<file path="src/rtl/jtcps1_pkg.sv">
// Shared timing constants for the CPS1 video timing generator.
// The defaults describe the standard 512x262 CPS1 raster.
package jtcps1_pkg;

    localparam int CPS1_HW       = 9;
    localparam int CPS1_VW       = 9;
    localparam int CPS1_HTOTAL   = 512;
    localparam int CPS1_VTOTAL   = 262;
    localparam int CPS1_HB_START = 448;
    localparam int CPS1_HB_END   = 64;
    localparam int CPS1_HS_START = 460;
    localparam int CPS1_HS_END   = 496;
    localparam int CPS1_VB_START = 239;
    localparam int CPS1_VB_END   = 15;
    localparam int CPS1_VS_START = 256;
    localparam int CPS1_VS_END   = 1;

    localparam int OFFSET_W = 4;

endpackage

</file>
<file path="src/rtl/jtcps1_timing_win.sv">
// Wrap-aware window comparator: start inclusive, end exclusive.
// start > end wraps through zero, start == end is an empty window.
module jtcps1_timing_win #(
    parameter int W = 9
)(
    input  logic [W-1:0] value,
    input  logic [W-1:0] win_start,
    input  logic [W-1:0] win_end,
    output logic         in_win
);

    always_comb begin
        in_win = 1'b0;
        if (win_start < win_end) begin
            in_win = (value >= win_start) && (value < win_end);
        end else if (win_start > win_end) begin
            in_win = (value >= win_start) || (value < win_end);
        end
    end

endmodule

</file>
<file path="src/rtl/jtcps1_timing_gen.sv">
// CPS1 video timing generator: pixel/line counters, blanking, sync and frame
// counting, with per-frame programmable sync offsets.
module jtcps1_timing_gen
    import jtcps1_pkg::*;
#(
    parameter int HW       = CPS1_HW,
    parameter int VW       = CPS1_VW,
    parameter int HTOTAL   = CPS1_HTOTAL,
    parameter int VTOTAL   = CPS1_VTOTAL,
    parameter int HB_START = CPS1_HB_START,
    parameter int HB_END   = CPS1_HB_END,
    parameter int HS_START = CPS1_HS_START,
    parameter int HS_END   = CPS1_HS_END,
    parameter int VB_START = CPS1_VB_START,
    parameter int VB_END   = CPS1_VB_END,
    parameter int VS_START = CPS1_VS_START,
    parameter int VS_END   = CPS1_VS_END
)(
    input  logic                clk,
    input  logic                rst_n,
    input  logic                cen,
    input  logic [OFFSET_W-1:0] hoffset,
    input  logic [OFFSET_W-1:0] voffset,
    output logic [HW-1:0]       hdump,
    output logic [VW-1:0]       vdump,
    output logic [VW-1:0]       vrender,
    output logic [VW-1:0]       vrender1,
    output logic                start,
    output logic                HS,
    output logic                VS,
    output logic                HB,
    output logic                VB,
    output logic                preVB,
    output logic                frame,
    output logic [7:0]          frame_cnt
);

    localparam int MW = ((HW > VW) ? HW : VW) + 2;

    if (HTOTAL > 2**HW) begin : g_bad_htotal
        $fatal(1, "jtcps1_timing_gen: HTOTAL does not fit in HW bits");
    end
    if (VTOTAL > 2**VW) begin : g_bad_vtotal
        $fatal(1, "jtcps1_timing_gen: VTOTAL does not fit in VW bits");
    end
    if (HB_START >= HTOTAL || HB_END >= HTOTAL ||
        HS_START >= HTOTAL || HS_END >= HTOTAL) begin : g_bad_hwin
        $fatal(1, "jtcps1_timing_gen: horizontal window bound out of range");
    end
    if (VB_START >= VTOTAL || VB_END >= VTOTAL ||
        VS_START >= VTOTAL || VS_END >= VTOTAL) begin : g_bad_vwin
        $fatal(1, "jtcps1_timing_gen: vertical window bound out of range");
    end

    // Adds a small signed offset to a bound and folds the result into 0..total-1.
    function automatic logic [MW-1:0] mod_add(input logic [MW-1:0]       base,
                                              input logic [OFFSET_W-1:0] off,
                                              input logic [MW-1:0]       total);
        logic signed [MW-1:0] sum;
        sum = $signed(base) + $signed({{(MW-OFFSET_W){off[OFFSET_W-1]}}, off});
        if (sum < 0) begin
            sum = sum + $signed(total);
        end else if (sum >= $signed(total)) begin
            sum = sum - $signed(total);
        end
        return $unsigned(sum);
    endfunction

    logic [HW-1:0]       hdump_q, hdump_d;
    logic [VW-1:0]       vdump_q, vdump_d;
    logic [VW-1:0]       vrender_q, vrender_d;
    logic [VW-1:0]       vrender1_q, vrender1_d;
    logic                start_q, start_d;
    logic                hb_q, hb_d;
    logic                hs_q, hs_d;
    logic                vb_q, vb_d;
    logic                prevb_q, prevb_d;
    logic                vs_q, vs_d;
    logic                frame_q, frame_d;
    logic [7:0]          frame_cnt_q, frame_cnt_d;
    logic [OFFSET_W-1:0] hoff_q, hoff_d;
    logic [OFFSET_W-1:0] voff_q, voff_d;

    logic                hwrap, vwrap;
    logic [VW-1:0]       vdump_nxt, vrender_nxt, vrender1_nxt;
    logic [OFFSET_W-1:0] voff_eff;
    logic [HW-1:0]       hs_start, hs_end;
    logic [VW-1:0]       vs_start, vs_end;
    logic                hb_win, hs_win, prevb_win, vs_win;

    assign hwrap = cen && (hdump_q == HW'(HTOTAL - 1));
    assign vwrap = hwrap && (vdump_q == VW'(VTOTAL - 1));

    assign vdump_nxt    = (vdump_q    == VW'(VTOTAL - 1)) ? '0 : vdump_q    + 1'b1;
    assign vrender_nxt  = (vrender_q  == VW'(VTOTAL - 1)) ? '0 : vrender_q  + 1'b1;
    assign vrender1_nxt = (vrender1_q == VW'(VTOTAL - 1)) ? '0 : vrender1_q + 1'b1;

    // VS for line 0 already uses the offset being sampled at the frame wrap.
    assign voff_eff = vwrap ? voffset : voff_q;

    assign hs_start = HW'(mod_add(MW'(HS_START), hoff_q,   MW'(HTOTAL)));
    assign hs_end   = HW'(mod_add(MW'(HS_END),   hoff_q,   MW'(HTOTAL)));
    assign vs_start = VW'(mod_add(MW'(VS_START), voff_eff, MW'(VTOTAL)));
    assign vs_end   = VW'(mod_add(MW'(VS_END),   voff_eff, MW'(VTOTAL)));

    jtcps1_timing_win #(.W(HW)) u_hb_win (
        .value     (hdump_q),
        .win_start (HW'(HB_START)),
        .win_end   (HW'(HB_END)),
        .in_win    (hb_win)
    );

    jtcps1_timing_win #(.W(HW)) u_hs_win (
        .value     (hdump_q),
        .win_start (hs_start),
        .win_end   (hs_end),
        .in_win    (hs_win)
    );

    jtcps1_timing_win #(.W(VW)) u_prevb_win (
        .value     (vdump_q),
        .win_start (VW'(VB_START)),
        .win_end   (VW'(VB_END)),
        .in_win    (prevb_win)
    );

    jtcps1_timing_win #(.W(VW)) u_vs_win (
        .value     (vdump_nxt),
        .win_start (vs_start),
        .win_end   (vs_end),
        .in_win    (vs_win)
    );

    always_comb begin
        hdump_d     = hdump_q;
        vdump_d     = vdump_q;
        vrender_d   = vrender_q;
        vrender1_d  = vrender1_q;
        start_d     = start_q;
        hb_d        = hb_q;
        hs_d        = hs_q;
        vb_d        = vb_q;
        prevb_d     = prevb_q;
        vs_d        = vs_q;
        frame_d     = frame_q;
        frame_cnt_d = frame_cnt_q;
        hoff_d      = hoff_q;
        voff_d      = voff_q;
        if (cen) begin
            hdump_d = hwrap ? '0 : hdump_q + 1'b1;
            start_d = hwrap;
            hb_d    = hb_win;
            hs_d    = hs_win;
            prevb_d = prevb_win;
            // Vertical state only moves at line boundaries.
            if (hwrap) begin
                vdump_d    = vdump_nxt;
                vrender_d  = vrender_nxt;
                vrender1_d = vrender1_nxt;
                vb_d       = prevb_q;
                vs_d       = vs_win;
                if (vwrap) begin
                    hoff_d      = hoffset;
                    voff_d      = voffset;
                    frame_d     = ~frame_q;
                    frame_cnt_d = frame_cnt_q + 8'd1;
                end
            end
        end
    end

    always_ff @(posedge clk or negedge rst_n) begin
        if (!rst_n) begin
            hdump_q     <= '0;
            vdump_q     <= VW'(VTOTAL - 1);
            vrender_q   <= '0;
            vrender1_q  <= VW'(1);
            start_q     <= 1'b0;
            hb_q        <= 1'b1;
            hs_q        <= 1'b0;
            vb_q        <= 1'b1;
            prevb_q     <= 1'b1;
            vs_q        <= 1'b0;
            frame_q     <= 1'b0;
            frame_cnt_q <= 8'd0;
            hoff_q      <= '0;
            voff_q      <= '0;
        end else begin
            hdump_q     <= hdump_d;
            vdump_q     <= vdump_d;
            vrender_q   <= vrender_d;
            vrender1_q  <= vrender1_d;
            start_q     <= start_d;
            hb_q        <= hb_d;
            hs_q        <= hs_d;
            vb_q        <= vb_d;
            prevb_q     <= prevb_d;
            vs_q        <= vs_d;
            frame_q     <= frame_d;
            frame_cnt_q <= frame_cnt_d;
            hoff_q      <= hoff_d;
            voff_q      <= voff_d;
        end
    end

    assign hdump     = hdump_q;
    assign vdump     = vdump_q;
    assign vrender   = vrender_q;
    assign vrender1  = vrender1_q;
    assign start     = start_q;
    assign HS        = hs_q;
    assign VS        = vs_q;
    assign HB        = hb_q;
    assign VB        = vb_q;
    assign preVB     = prevb_q;
    assign frame     = frame_q;
    assign frame_cnt = frame_cnt_q;

endmodule
</file>
<file path="config.mk">
export PLATFORM = ihp-sg13g2
export DESIGN_NAME = jtcps1_timing_gen
export DESIGN_NICKNAME = d
export VERILOG_FILES = /design/src/rtl/jtcps1_pkg.sv /design/src/rtl/jtcps1_timing_win.sv /design/src/rtl/jtcps1_timing_gen.sv
export SDC_FILE = /design/constraint.sdc
export NUM_CORES = 1
export LEC_CHECK = 0
export ABC_CLOCK_PERIOD_IN_PS = 1800
export BUFFER_PORTS_ARGS = -buffer_cell sg13g2_buf_4
export CORE_MARGIN = 24
export CORE_UTILIZATION = 26
export CTS_CLUSTER_SIZE = 8
export DETAILED_ROUTE_END_ITERATION = 10
export HOLD_SLACK_MARGIN = 0.06
export SLEW_MARGIN = 20
export SYNTH_ARGS = -nofsm -noshare
export SYNTH_HDL_FRONTEND = slang
export SYNTH_SLANG_ARGS = --single-unit
</file>
<file path="constraint.sdc">
create_clock -name clk -period 1.8 [get_ports clk]
set_input_delay 0.18 -clock clk [delete_from_list [all_inputs] [get_ports clk]]
set_output_delay 0.18 -clock clk [all_outputs]
set_load 0.02 [all_outputs]
</file>
**Yosys cells after proc, flatten, opt, wreduce, memory -nomap -nowiden**

Cells that the tools add are included.
W data, S select, Z words.

- Add/sub/neg operators: 17
- Multipliers: 0
- Div/mod/pow operators: 0
- $lt $le $gt $ge: 20
- Equal/unequal tests: 4
- Shift operators: 0
- Muxes and demuxes: 17
- Bitwise logic cells: 1
- Reductions and logical operators: 10

Operators with widths:

| operator | count |
|---|---|
| $mux W9 | 12 |
| $add A9 B1 Y9 const B | 6 |
| $eq A9 B9 Y1 const B | 4 |
| $lt A9 B9 Y1 | 4 |
| $add A10 B4 Y11 const A | 3 |
| $lt A11 B1 Y1 const B | 3 |
| $ge A11 B11 Y1 const B | 2 |
| $ge A9 B9 Y1 | 2 |
| $gt A9 B9 Y1 | 2 |
| $sub A9 B1 Y9 const B | 2 |
| $ge A11 B10 Y1 const B | 1 |
| $ge A5 B10 Y1 const B | 1 |
| $add A5 B9 Y9 const B | 1 |
| $add A9 B9 Y9 const B | 1 |
| $ge A9 B8 Y1 const B | 1 |
| $ge A9 B9 Y1 const B | 1 |
| $lt A9 B4 Y1 const B | 1 |
| $lt A9 B7 Y1 const B | 1 |
| $sub A5 B9 Y9 const B | 1 |
| $sub A9 B9 Y9 const B | 1 |
| $add A8 B1 Y8 const B | 1 |
| $add A2 B4 Y5 const A | 1 |
| $lt A5 B1 Y1 const B | 1 |
| $logic_and A1 B1 Y1 | 4 |
| other kinds (6) | 12 |

- Bits in registers: 59
- Latch bits: 0
- RAM bits: 0
- Bits in read-only memories: 0
- Output and inout port bits: 51
- Logic and storage cells: 83
- Memories: 0

**Depth between registers and ports, before layout**

Gate-level depths: netlist of the first run.

- Word-level depth: 12
- Gate-level depth with buffers: 13
- Mapped depth without buffers: 11

**Modules after synthesis**

Synthesis of the first run repeated with hierarchy kept, for this count alone.

- Cell total of the unflattened synthesis: 608
- Area, all modules: 8288.6 um^2

Modules (own cells, without submodules):

| module | times used | cells an instance | area an instance (um^2) |
|---|---|---|---|
| jtcps1_timing_gen | 1 | 304 | 5488.5 |
| jtcps1_timing_win | 4 | 76 | 700.0 |

**Worst setup path after synthesis of the first run**

No wires, ideal clock.

- Path kind: register to register
- Start point: reg hdump_q[7] (netlist: hdump[7])
- End point: reg vs_q (netlist: VS)
- Setup time: 0.130 ns
- Data arrival time: 1.703 ns
- Required time: 1.670 ns
- Slack: -0.033 ns
- Cell stages (with the launch flop): 13
- Clock period less this slack: 1.833 ns
- Cells stage by stage: dfrbpq_1 > nand4_1 > or4_1 > buf_4 > nor2_2 > mux2_2 > inv_2 > nor2_2 > a221oi_1 > a21oi_1 > a221oi_1 > a221oi_1 > nor3_1

- Cells in the longest elaborated chain, start to end: 12

Ends and longest elaborated chain:

| item | line | source |
|---|---|---|
| start, declared | jtcps1_timing_gen.sv:69 | `logic [HW-1:0] hdump_q, hdump_d;` |
| start signal, assigned | jtcps1_timing_gen.sv:189 | `hdump_q <= hdump_d;` |
| $eq A9 B9 Y1 (*) | jtcps1_timing_gen.sv:91 | `assign hwrap = cen && (hdump_q == HW'(HTOTAL - 1));` |
| $logic_and A1 B1 Y1 (*) | jtcps1_timing_gen.sv:91 |  |
| $logic_and A1 B1 Y1 | jtcps1_timing_gen.sv:92 | `assign vwrap = hwrap && (vdump_q == VW'(VTOTAL - 1));` |
| $mux W4 | - |  |
| $add A10 B4 Y11 or $add A2 B4 Y5 (tied branches) | jtcps1_timing_gen.sv:60 | `sum = $signed(base) + $signed({{(MW-OFFSET_W){off[OFFSET_W-1]}}, off});` |
| $sub A9 B9 Y9 (tied with other cells) | jtcps1_timing_gen.sv:64 | `sum = sum - $signed(total);` |
| $mux W9 | jtcps1_timing_gen.sv:63 | `end else if (sum >= $signed(total)) begin` |
| $mux W9 | jtcps1_timing_gen.sv:61 | `if (sum < 0) begin` |
| $ge A9 B9 Y1 or $lt A9 B9 Y1 (tied branches) | jtcps1_timing_win.sv:15, jtcps1_timing_win.sv:17 |  |
| $logic_or A1 B1 Y1 | jtcps1_timing_win.sv:17 | `in_win = (value >= win_start) \|\| (value < win_end);` |
| $mux W1 | jtcps1_timing_win.sv:16 | `end else if (win_start > win_end) begin` |
| $mux W1 | jtcps1_timing_win.sv:14 | `if (win_start < win_end) begin` |
| end signal, assigned | jtcps1_timing_gen.sv:198 | `vs_q <= vs_d;` |
| end, declared | jtcps1_timing_gen.sv:78 | `logic vs_q, vs_d;` |

Every way passes the cells marked *; elsewhere a longest branch is shown, timed or not.
A chain may end at the register's enable or synchronous reset.

**Final worst setup path of the first run**

- Start point: reg hdump_q[6] (netlist: hdump[6])
- End point: reg vs_q (netlist: VS)

The elaborated chain is that of the path after synthesis.

==> run_results.csv, run 1 <==
group,metric,value,unit
global_route,grt_pass1_wl,19.7,mm
synth,synth.avg_cell_area,16.9,sq um
route,vias_per_cell,5.78,
run_status,violations,"max-fanout violations, negative setup slack",
placed_design,hpwl,10.6,mm
timing,final-setup-viol-count,2,
timing,slew_headroom,90.3,%
global_route,grt_pass1_vias,2971,
floorplan,io_pins,62,
timing,rsz0062_at_grt,"true",
timing,finalWorstSetupSlack,-0.265,ns
run_status,status,"finished, violations left",
timing,fmax,0.484,GHz
clock_tree,numCtsBuffers,17,
synth,syn_nets,354,
placed_design,numPortBuffers,61,
global_route,antenna_found_initial,0,
route,wl_metal2,7.16,mm
pwr,ir_drop,5.36,mV
floorplan,core.rowCount,38,
final_layout,syn2layout_area_growth,41.2,%
global_route,grt_max_degree,17,
synth,synthCells,343,
timing,tightest_slew,0.243,ns
placed_design,place.gp.congestion,0.503,
route,metal3_wirelength,5.63,mm
floorplan,die_w,197,um
clock_tree,cts_sinks,59,
setup_path,endpoint_kind,"register",
route,drc,0,
route,vias,2975,
hold_path,worstHoldPathType,"in -> reg",
pwr,p_leak,881,nW
route,drtPass1Iterations,4,
synth,yosys_warnings,1,
synth,yosys_most_used_dff,"dfrbpq_1",
timing,final-hold-violation-count,0,
final_layout,fin_area,0.00817,sq mm
setup_path,cp.required,1.95,ns
floorplan,design.core.area,0.0214,sq mm
floorplan,die_area,0.0389,sq mm
setup_path,critPathKind,"reg -> reg",
floorplan,die-height,197,um
clock_tree,clk_latency,0.29,ns
clock_tree,cts_tree,"done",
floorplan,initial_core_util,27.1,%
final_layout,final_cell_mix,"buf_1 (88), buf_4 (62), dfrbpq_1 (56)",
clock_tree,root_buffer,"buf_8",
timing,clock_skew,0.00613,ns
synth,syn_area,0.00579,sq mm
clock_tree,clockBufferDepth,2,
setup_path,cp_data_arrival_time,2.22,ns
setup_path,critPathMaxFanout,6,
final_layout,layout-drive-gt1-share,20.4,%
synth,synth_cell_type_count,35,
route,drt-total-wl,13.0,mm
route,wl_metal4,243,um
timing,fanout_violations,1,
route,routedWlPerCell,25.3,um
floorplan,nWellTaps,0,
pwr,pwr_density_cell,513,mW/mm^2
timing,drv_slew,0,
setup_path,cp-start-kind,"register",
route,drt-initial-drc-count,153,
final_layout,layout_commonest_cell,"buf_1",
timing,min_period_over_period,115,%
placed_design,placed_area,0.00721,sq mm
global_route,overflow,0,
clock_tree,htreeDepth,4,
clock_tree,path_clk_slew,0.03,ns
final_layout,fillers,1356,
placed_design,pre_cts_slack,-0.229,ns
synth,synth_seq_cells,59,
global_route,track_usage,4.52,%
timing,finalCriticalPeriod,2.06,ns
job,cap_viol_max_count,0,
synth,ys_seq_area_share,49.9,%
final_layout,antenna_cells,0,
final_layout,nNetsFinal,515,
route,detail-route-antenna-nets,0,
-- sequential cells by signal, summed over array words and instances, names as in the netlist --
signal	count
vdump	9
voff_q	4
start	1
preVB	1
vrender	9
hoff_q	4
frame	1
VB	1
HS	1
VS	1
vrender1	9
HB	1
frame_cnt	8
hdump	9
-- cell usage after synthesis, types with 2 or more instances --
| cell type | number | area share, % |
|---|---|---|
| nor2b_1 | 4 | 0.63 |
| nor3_1 | 10 | 1.6 |
| xor2_1 | 10 | 2.5 |
| nor2_1 | 26 | 3.3 |
| nand3_1 | 15 | 2.4 |
| or4_1 | 3 | 0.75 |
| dfrbpq_1 | 59 | 50 |
| and2_1 | 8 | 1.3 |
| nand2_1 | 33 | 4.1 |
| and3_1 | 6 | 1.3 |
| nand4_1 | 7 | 1.3 |
| nand3b_1 | 2 | 0.44 |
| inv_1 | 25 | 2.4 |
| a21o_1 | 3 | 0.66 |
| a22oi_1 | 6 | 1.1 |
| nor4_1 | 6 | 1.1 |
| buf_1 | 4 | 0.50 |
| or2_1 | 2 | 0.31 |
| a21oi_1 | 12 | 1.9 |
| nor2_2 | 2 | 0.38 |
| xnor2_1 | 31 | 7.8 |
| o21ai_1 | 28 | 4.4 |
| mux2_1 | 12 | 3.8 |
| nand2b_1 | 9 | 1.4 |
| buf_2 | 3 | 0.47 |
| or3_1 | 2 | 0.44 |
| a221oi_1 | 7 | 1.8 |
-- stage by stage --
step	power, W	utilization, %	hold slack, ns	cells	TNS (ns)
floorplan	0.00211	-	0.273	343	0
finish	0.00419	38.2	0.0838	515	-0.297
global route	0.00433	38.2	0.0641	515	-0.584
detailed placement	0.00231	33.7	0.280	476	-0.251
CTS	0.00423	37.7	0.0678	506	-0.195
global placement	0.00231	33.7	0.274	476	-0.0952
-- report_power, final --
group,internal (W),switching (W)
sequential,0.00185,0.0000222
clock,0.00138,0.000509
combinational,0.000183,0.000236
-- worst paths after layout --
kind	cells past startpoint	slack, ns	from	endpoint
worst max register to register	15	-0.26	hdump[6]	VS
worst min-delay path	2	0.08	hoffset[0]	hoff_q[0]
worst max-delay path	15	-0.26	hdump[6]	VS
min in group asynchronous	1	0.10	rst_n	vdump[6]
worst min register to register	1	0.28	frame_cnt[7]	frame_cnt[7]
max in group asynchronous	3	1.12	rst_n	frame_cnt[6]
-- logic make-up (layout without fill, tap and decap cells) --
group | count (synthesis) | after routing | synth area share (%)
AO/OA/AOI/OAI | 57 | 57 | 10.1
XOR/XNOR | 41 | 41 | 10.3
buffers and inverters | 35 | 207 | 4.11
flip-flops | 59 | 59 | 49.9
multiplexers | 13 | 13 | 4.11
AND/OR/NAND/NOR | 138 | 138 | 21.5
-- what timing repair did --
| action | CTS | global route |
|---|---|---|
| gates resized for setup | 4 | 10 |
| endpoints found under the setup margin | 1 | 10 |
| setup buffers | 0 | 9 |
| hold buffers | 0 | 0 |
| pin swaps | 3 | 14 |
-- layer usage --
metal	up-vias	track usage (%)	share of wire, %
Metal2	1360	11.5	55
Metal3	52	7.04	43
Metal5	-	0	0.054
Metal1	1561	-	-
Metal4	2	0.0454	1.9
-- final cells by class --
type / instances / area, sq um / share of cell area, %
sequential: 59 / 2900 / 35.4
clock inverter: 5 / 27.2 / 0.333
clock buffer: 25 / 807 / 9.88
multi-input combinational: 249 / 2690 / 32.9
timing repair buffer: 151 / 1610 / 19.6
inverter: 26 / 145 / 1.78
-- critical path, stage by stage (launching register included) --
cell and delay, ns:
dfrbpq_2 0.18, nand4_1 0.14, buf_2 0.12, nor4_2 0.21, buf_8 0.14, buf_1 0.09, buf_8 0.08, nand4_1 0.10
o21ai_1 0.11, and2_1 0.13, a21o_1 0.08, a21oi_1 0.07, a221oi_1 0.22, buf_1 0.12, nor2_1 0.05, nor3_2 0.08
Power figures use the tool's default switching activity.
==> run 2, diff against run 1 <==
- SKIP_CTS_REPAIR_TIMING: not set -> 1
==> run_results.csv, run 2 (synthesized netlist as in run 1, its figures left out) <==
group,metric,value,unit
setup_path,cp.required,1.95,ns
floorplan,design.core.area,0.0214,sq mm
final_layout,layout-drive-gt1-share,20.7,%
route,drt-total-wl,13.1,mm
global_route,grt_pass1_vias,2975,
final_layout,fin_util,38.4,%
setup_path,endpoint_kind,"register",
clock_tree,root_buffer,"buf_8",
setup_path,cp-start-kind,"register",
setup_path,critPathKind,"reg -> reg",
hold_path,hold_depth,2,
global_route,track_usage,4.53,%
timing,final-setup-viol-count,1,
final_layout,final_cells,518,
setup_path,critical_path.n_buffers_inverters,3,
global_route,grt_max_degree,17,
timing,fanout_violations,1,
hold_path,worstHoldPathType,"in -> reg",
clock_tree,cts_sinks,59,
route,detail-route-antenna-nets,0,
global_route,overflow,0,
final_layout,layout_commonest_cell,"buf_1",
route,metal3_wirelength,5.60,mm
floorplan,nWellTaps,0,
floorplan,core.rowCount,38,
timing,fmax,0.478,GHz
pwr,ir_drop,5.36,mV
global_route,antenna_found_initial,0,
setup_path,crit_family,"simple AND/OR/NAND/NOR gates",
route,drtPass1Iterations,4,
route,drc,0,
timing,fin_setup_tns,-0.291,ns
timing,finalWorstSetupSlack,-0.291,ns
run_status,violations,"max-fanout violations, negative setup slack",
pwr,power,0.00419,W
floorplan,die_w,197,um
floorplan,die_area,0.0389,sq mm
setup_path,path_cells,"nand4_1 -> or4_1 -> buf_2 -> nor3_1 -> a21oi_2 -> buf_1 -> o21ai_1 -> nand3b_1 -> a21o_1 -> a221oi_1 -> buf_1 -> nor2_1 -> nor3_2",
route,wl_metal2,7.31,mm
setup_path,crit_slowest_cell,"or4_1",
pwr,pwr_density_cell,511,mW/mm^2
timing,min_period_over_period,116,%
timing,rsz0062_at_grt,"true",
setup_path,cpMostUsedCell,"buf_1",
route,drt-initial-drc-count,137,
global_route,grt_pass1_wl,19.8,mm
final_layout,nNetsFinal,518,
timing,drv_slew,0,
timing,slew_headroom,90.4,%
final_layout,fillers,1355,
clock_tree,cts_tree,"done",
setup_path,reg2reg_depth,13,
route,wl_metal4,196,um
final_layout,final_cell_mix,"buf_1 (91), buf_4 (62), dfrbpq_1 (56)",
placed_design,place.gp.congestion,0.503,
clock_tree,clockBufferDepth,2,
clock_tree,htreeDepth,4,
setup_path,worstSetupPathDepth,13,
floorplan,initial_core_util,27.1,%
route,vias_per_cell,5.69,
floorplan,die-height,197,um
timing,clock_skew,0.00695,ns
route,vias,2950,
route,routedWlPerCell,25.3,um
timing,tightest_slew,0.241,ns
run_status,status,"finished, violations left",
floorplan,io_pins,62,
timing,final-hold-violation-count,0,
placed_design,dp_cells,476,
final_layout,ff_latch_area,0.00290,sq mm
clock_tree,numCtsBuffers,17,
final_layout,syn2layout_area_growth,41.7,%
pwr,p_leak,879,nW
clock_tree,clk_latency,0.29,ns
setup_path,critPathMaxStageDelay,0.34,ns
final_layout,antenna_cells,0,
placed_design,hpwl,10.6,mm
placed_design,numPortBuffers,61,
setup_path,cp_data_arrival_time,2.25,ns
setup_path,critPathMaxFanout,6,
final_layout,multi_input_area,0.00270,sq mm
timing,finalCriticalPeriod,2.09,ns
clock_tree,path_clk_slew,0.03,ns
job,cap_viol_max_count,0,
-- run 2: cell count changes in the layout (fill, tap and decap cells not counted) --
cell | before | now
buf_1 | 88 | 91
nor3_2 | 2 | 1
nand2_2 | 2 | 3
nand2_1 | 32 | 31
nor2_1 | 25 | 23
nor3_1 | 8 | 9
nor2_2 | 3 | 5
-- run 2: report_power, final --
part | total (W) | switching (W) | internal, W
sequential | 0.00188 | 0.0000222 | 0.00185
clock | 0.00189 | 0.000509 | 0.00138
combinational | 0.000419 | 0.000235 | 0.000183
-- run 2: area by class of cell --
| cell class | instances | area share, % |
|---|---|---|
| sequential | 59 | 35.3 |
| multi-input combinational | 249 | 32.9 |
| timing repair buffer | 154 | 19.8 |
| clock buffer | 25 | 9.85 |
| inverter | 26 | 1.77 |
| clock inverter | 5 | 0.332 |
-- run 2: per-stage QoR --
stage | hold slack (ns) | instance area (sq um) | worst slack [ns]
floorplan | 0.273 | 5810 | 0.000524
global placement | 0.274 | 7210 | -0.0952
detailed placement | 0.280 | 7210 | -0.229
CTS | 0.0678 | 8050 | -0.216
global route | 0.0641 | 8200 | -0.375
finish | 0.0837 | 8200 | -0.291
-- run 2: worst reg2reg max path: stages (launching register included) --
cell and delay, ns:
dfrbpq_2 0.18, nand4_1 0.19, or4_1 0.34, buf_2 0.13, nor3_1 0.12, a21oi_2 0.06
buf_1 0.11, o21ai_1 0.07, nand3b_1 0.13, a21o_1 0.13, a221oi_1 0.23, buf_1 0.13
nor2_1 0.05, nor3_2 0.08
-- run 2: final timing paths --
check	from	slack (ns)	to
min in group asynchronous	rst_n	0.10	vdump[6]
worst max register to register	hdump[6]	-0.29	VS
worst min register to register	frame_cnt[7]	0.28	frame_cnt[7]
worst min-delay path	hoffset[0]	0.08	hoff_q[0]
max in group asynchronous	rst_n	1.12	frame_cnt[6]
worst max-delay path	hdump[6]	-0.29	VS
-- run 2: routing by layer --
metal	share of wire (%)	up-vias	GRT usage, %
Metal4	1.5	2	0
Metal3	43	37	7.04
Metal2	56	1343	11.6
Metal1	-	1568	-
Metal5	0.053	-	0
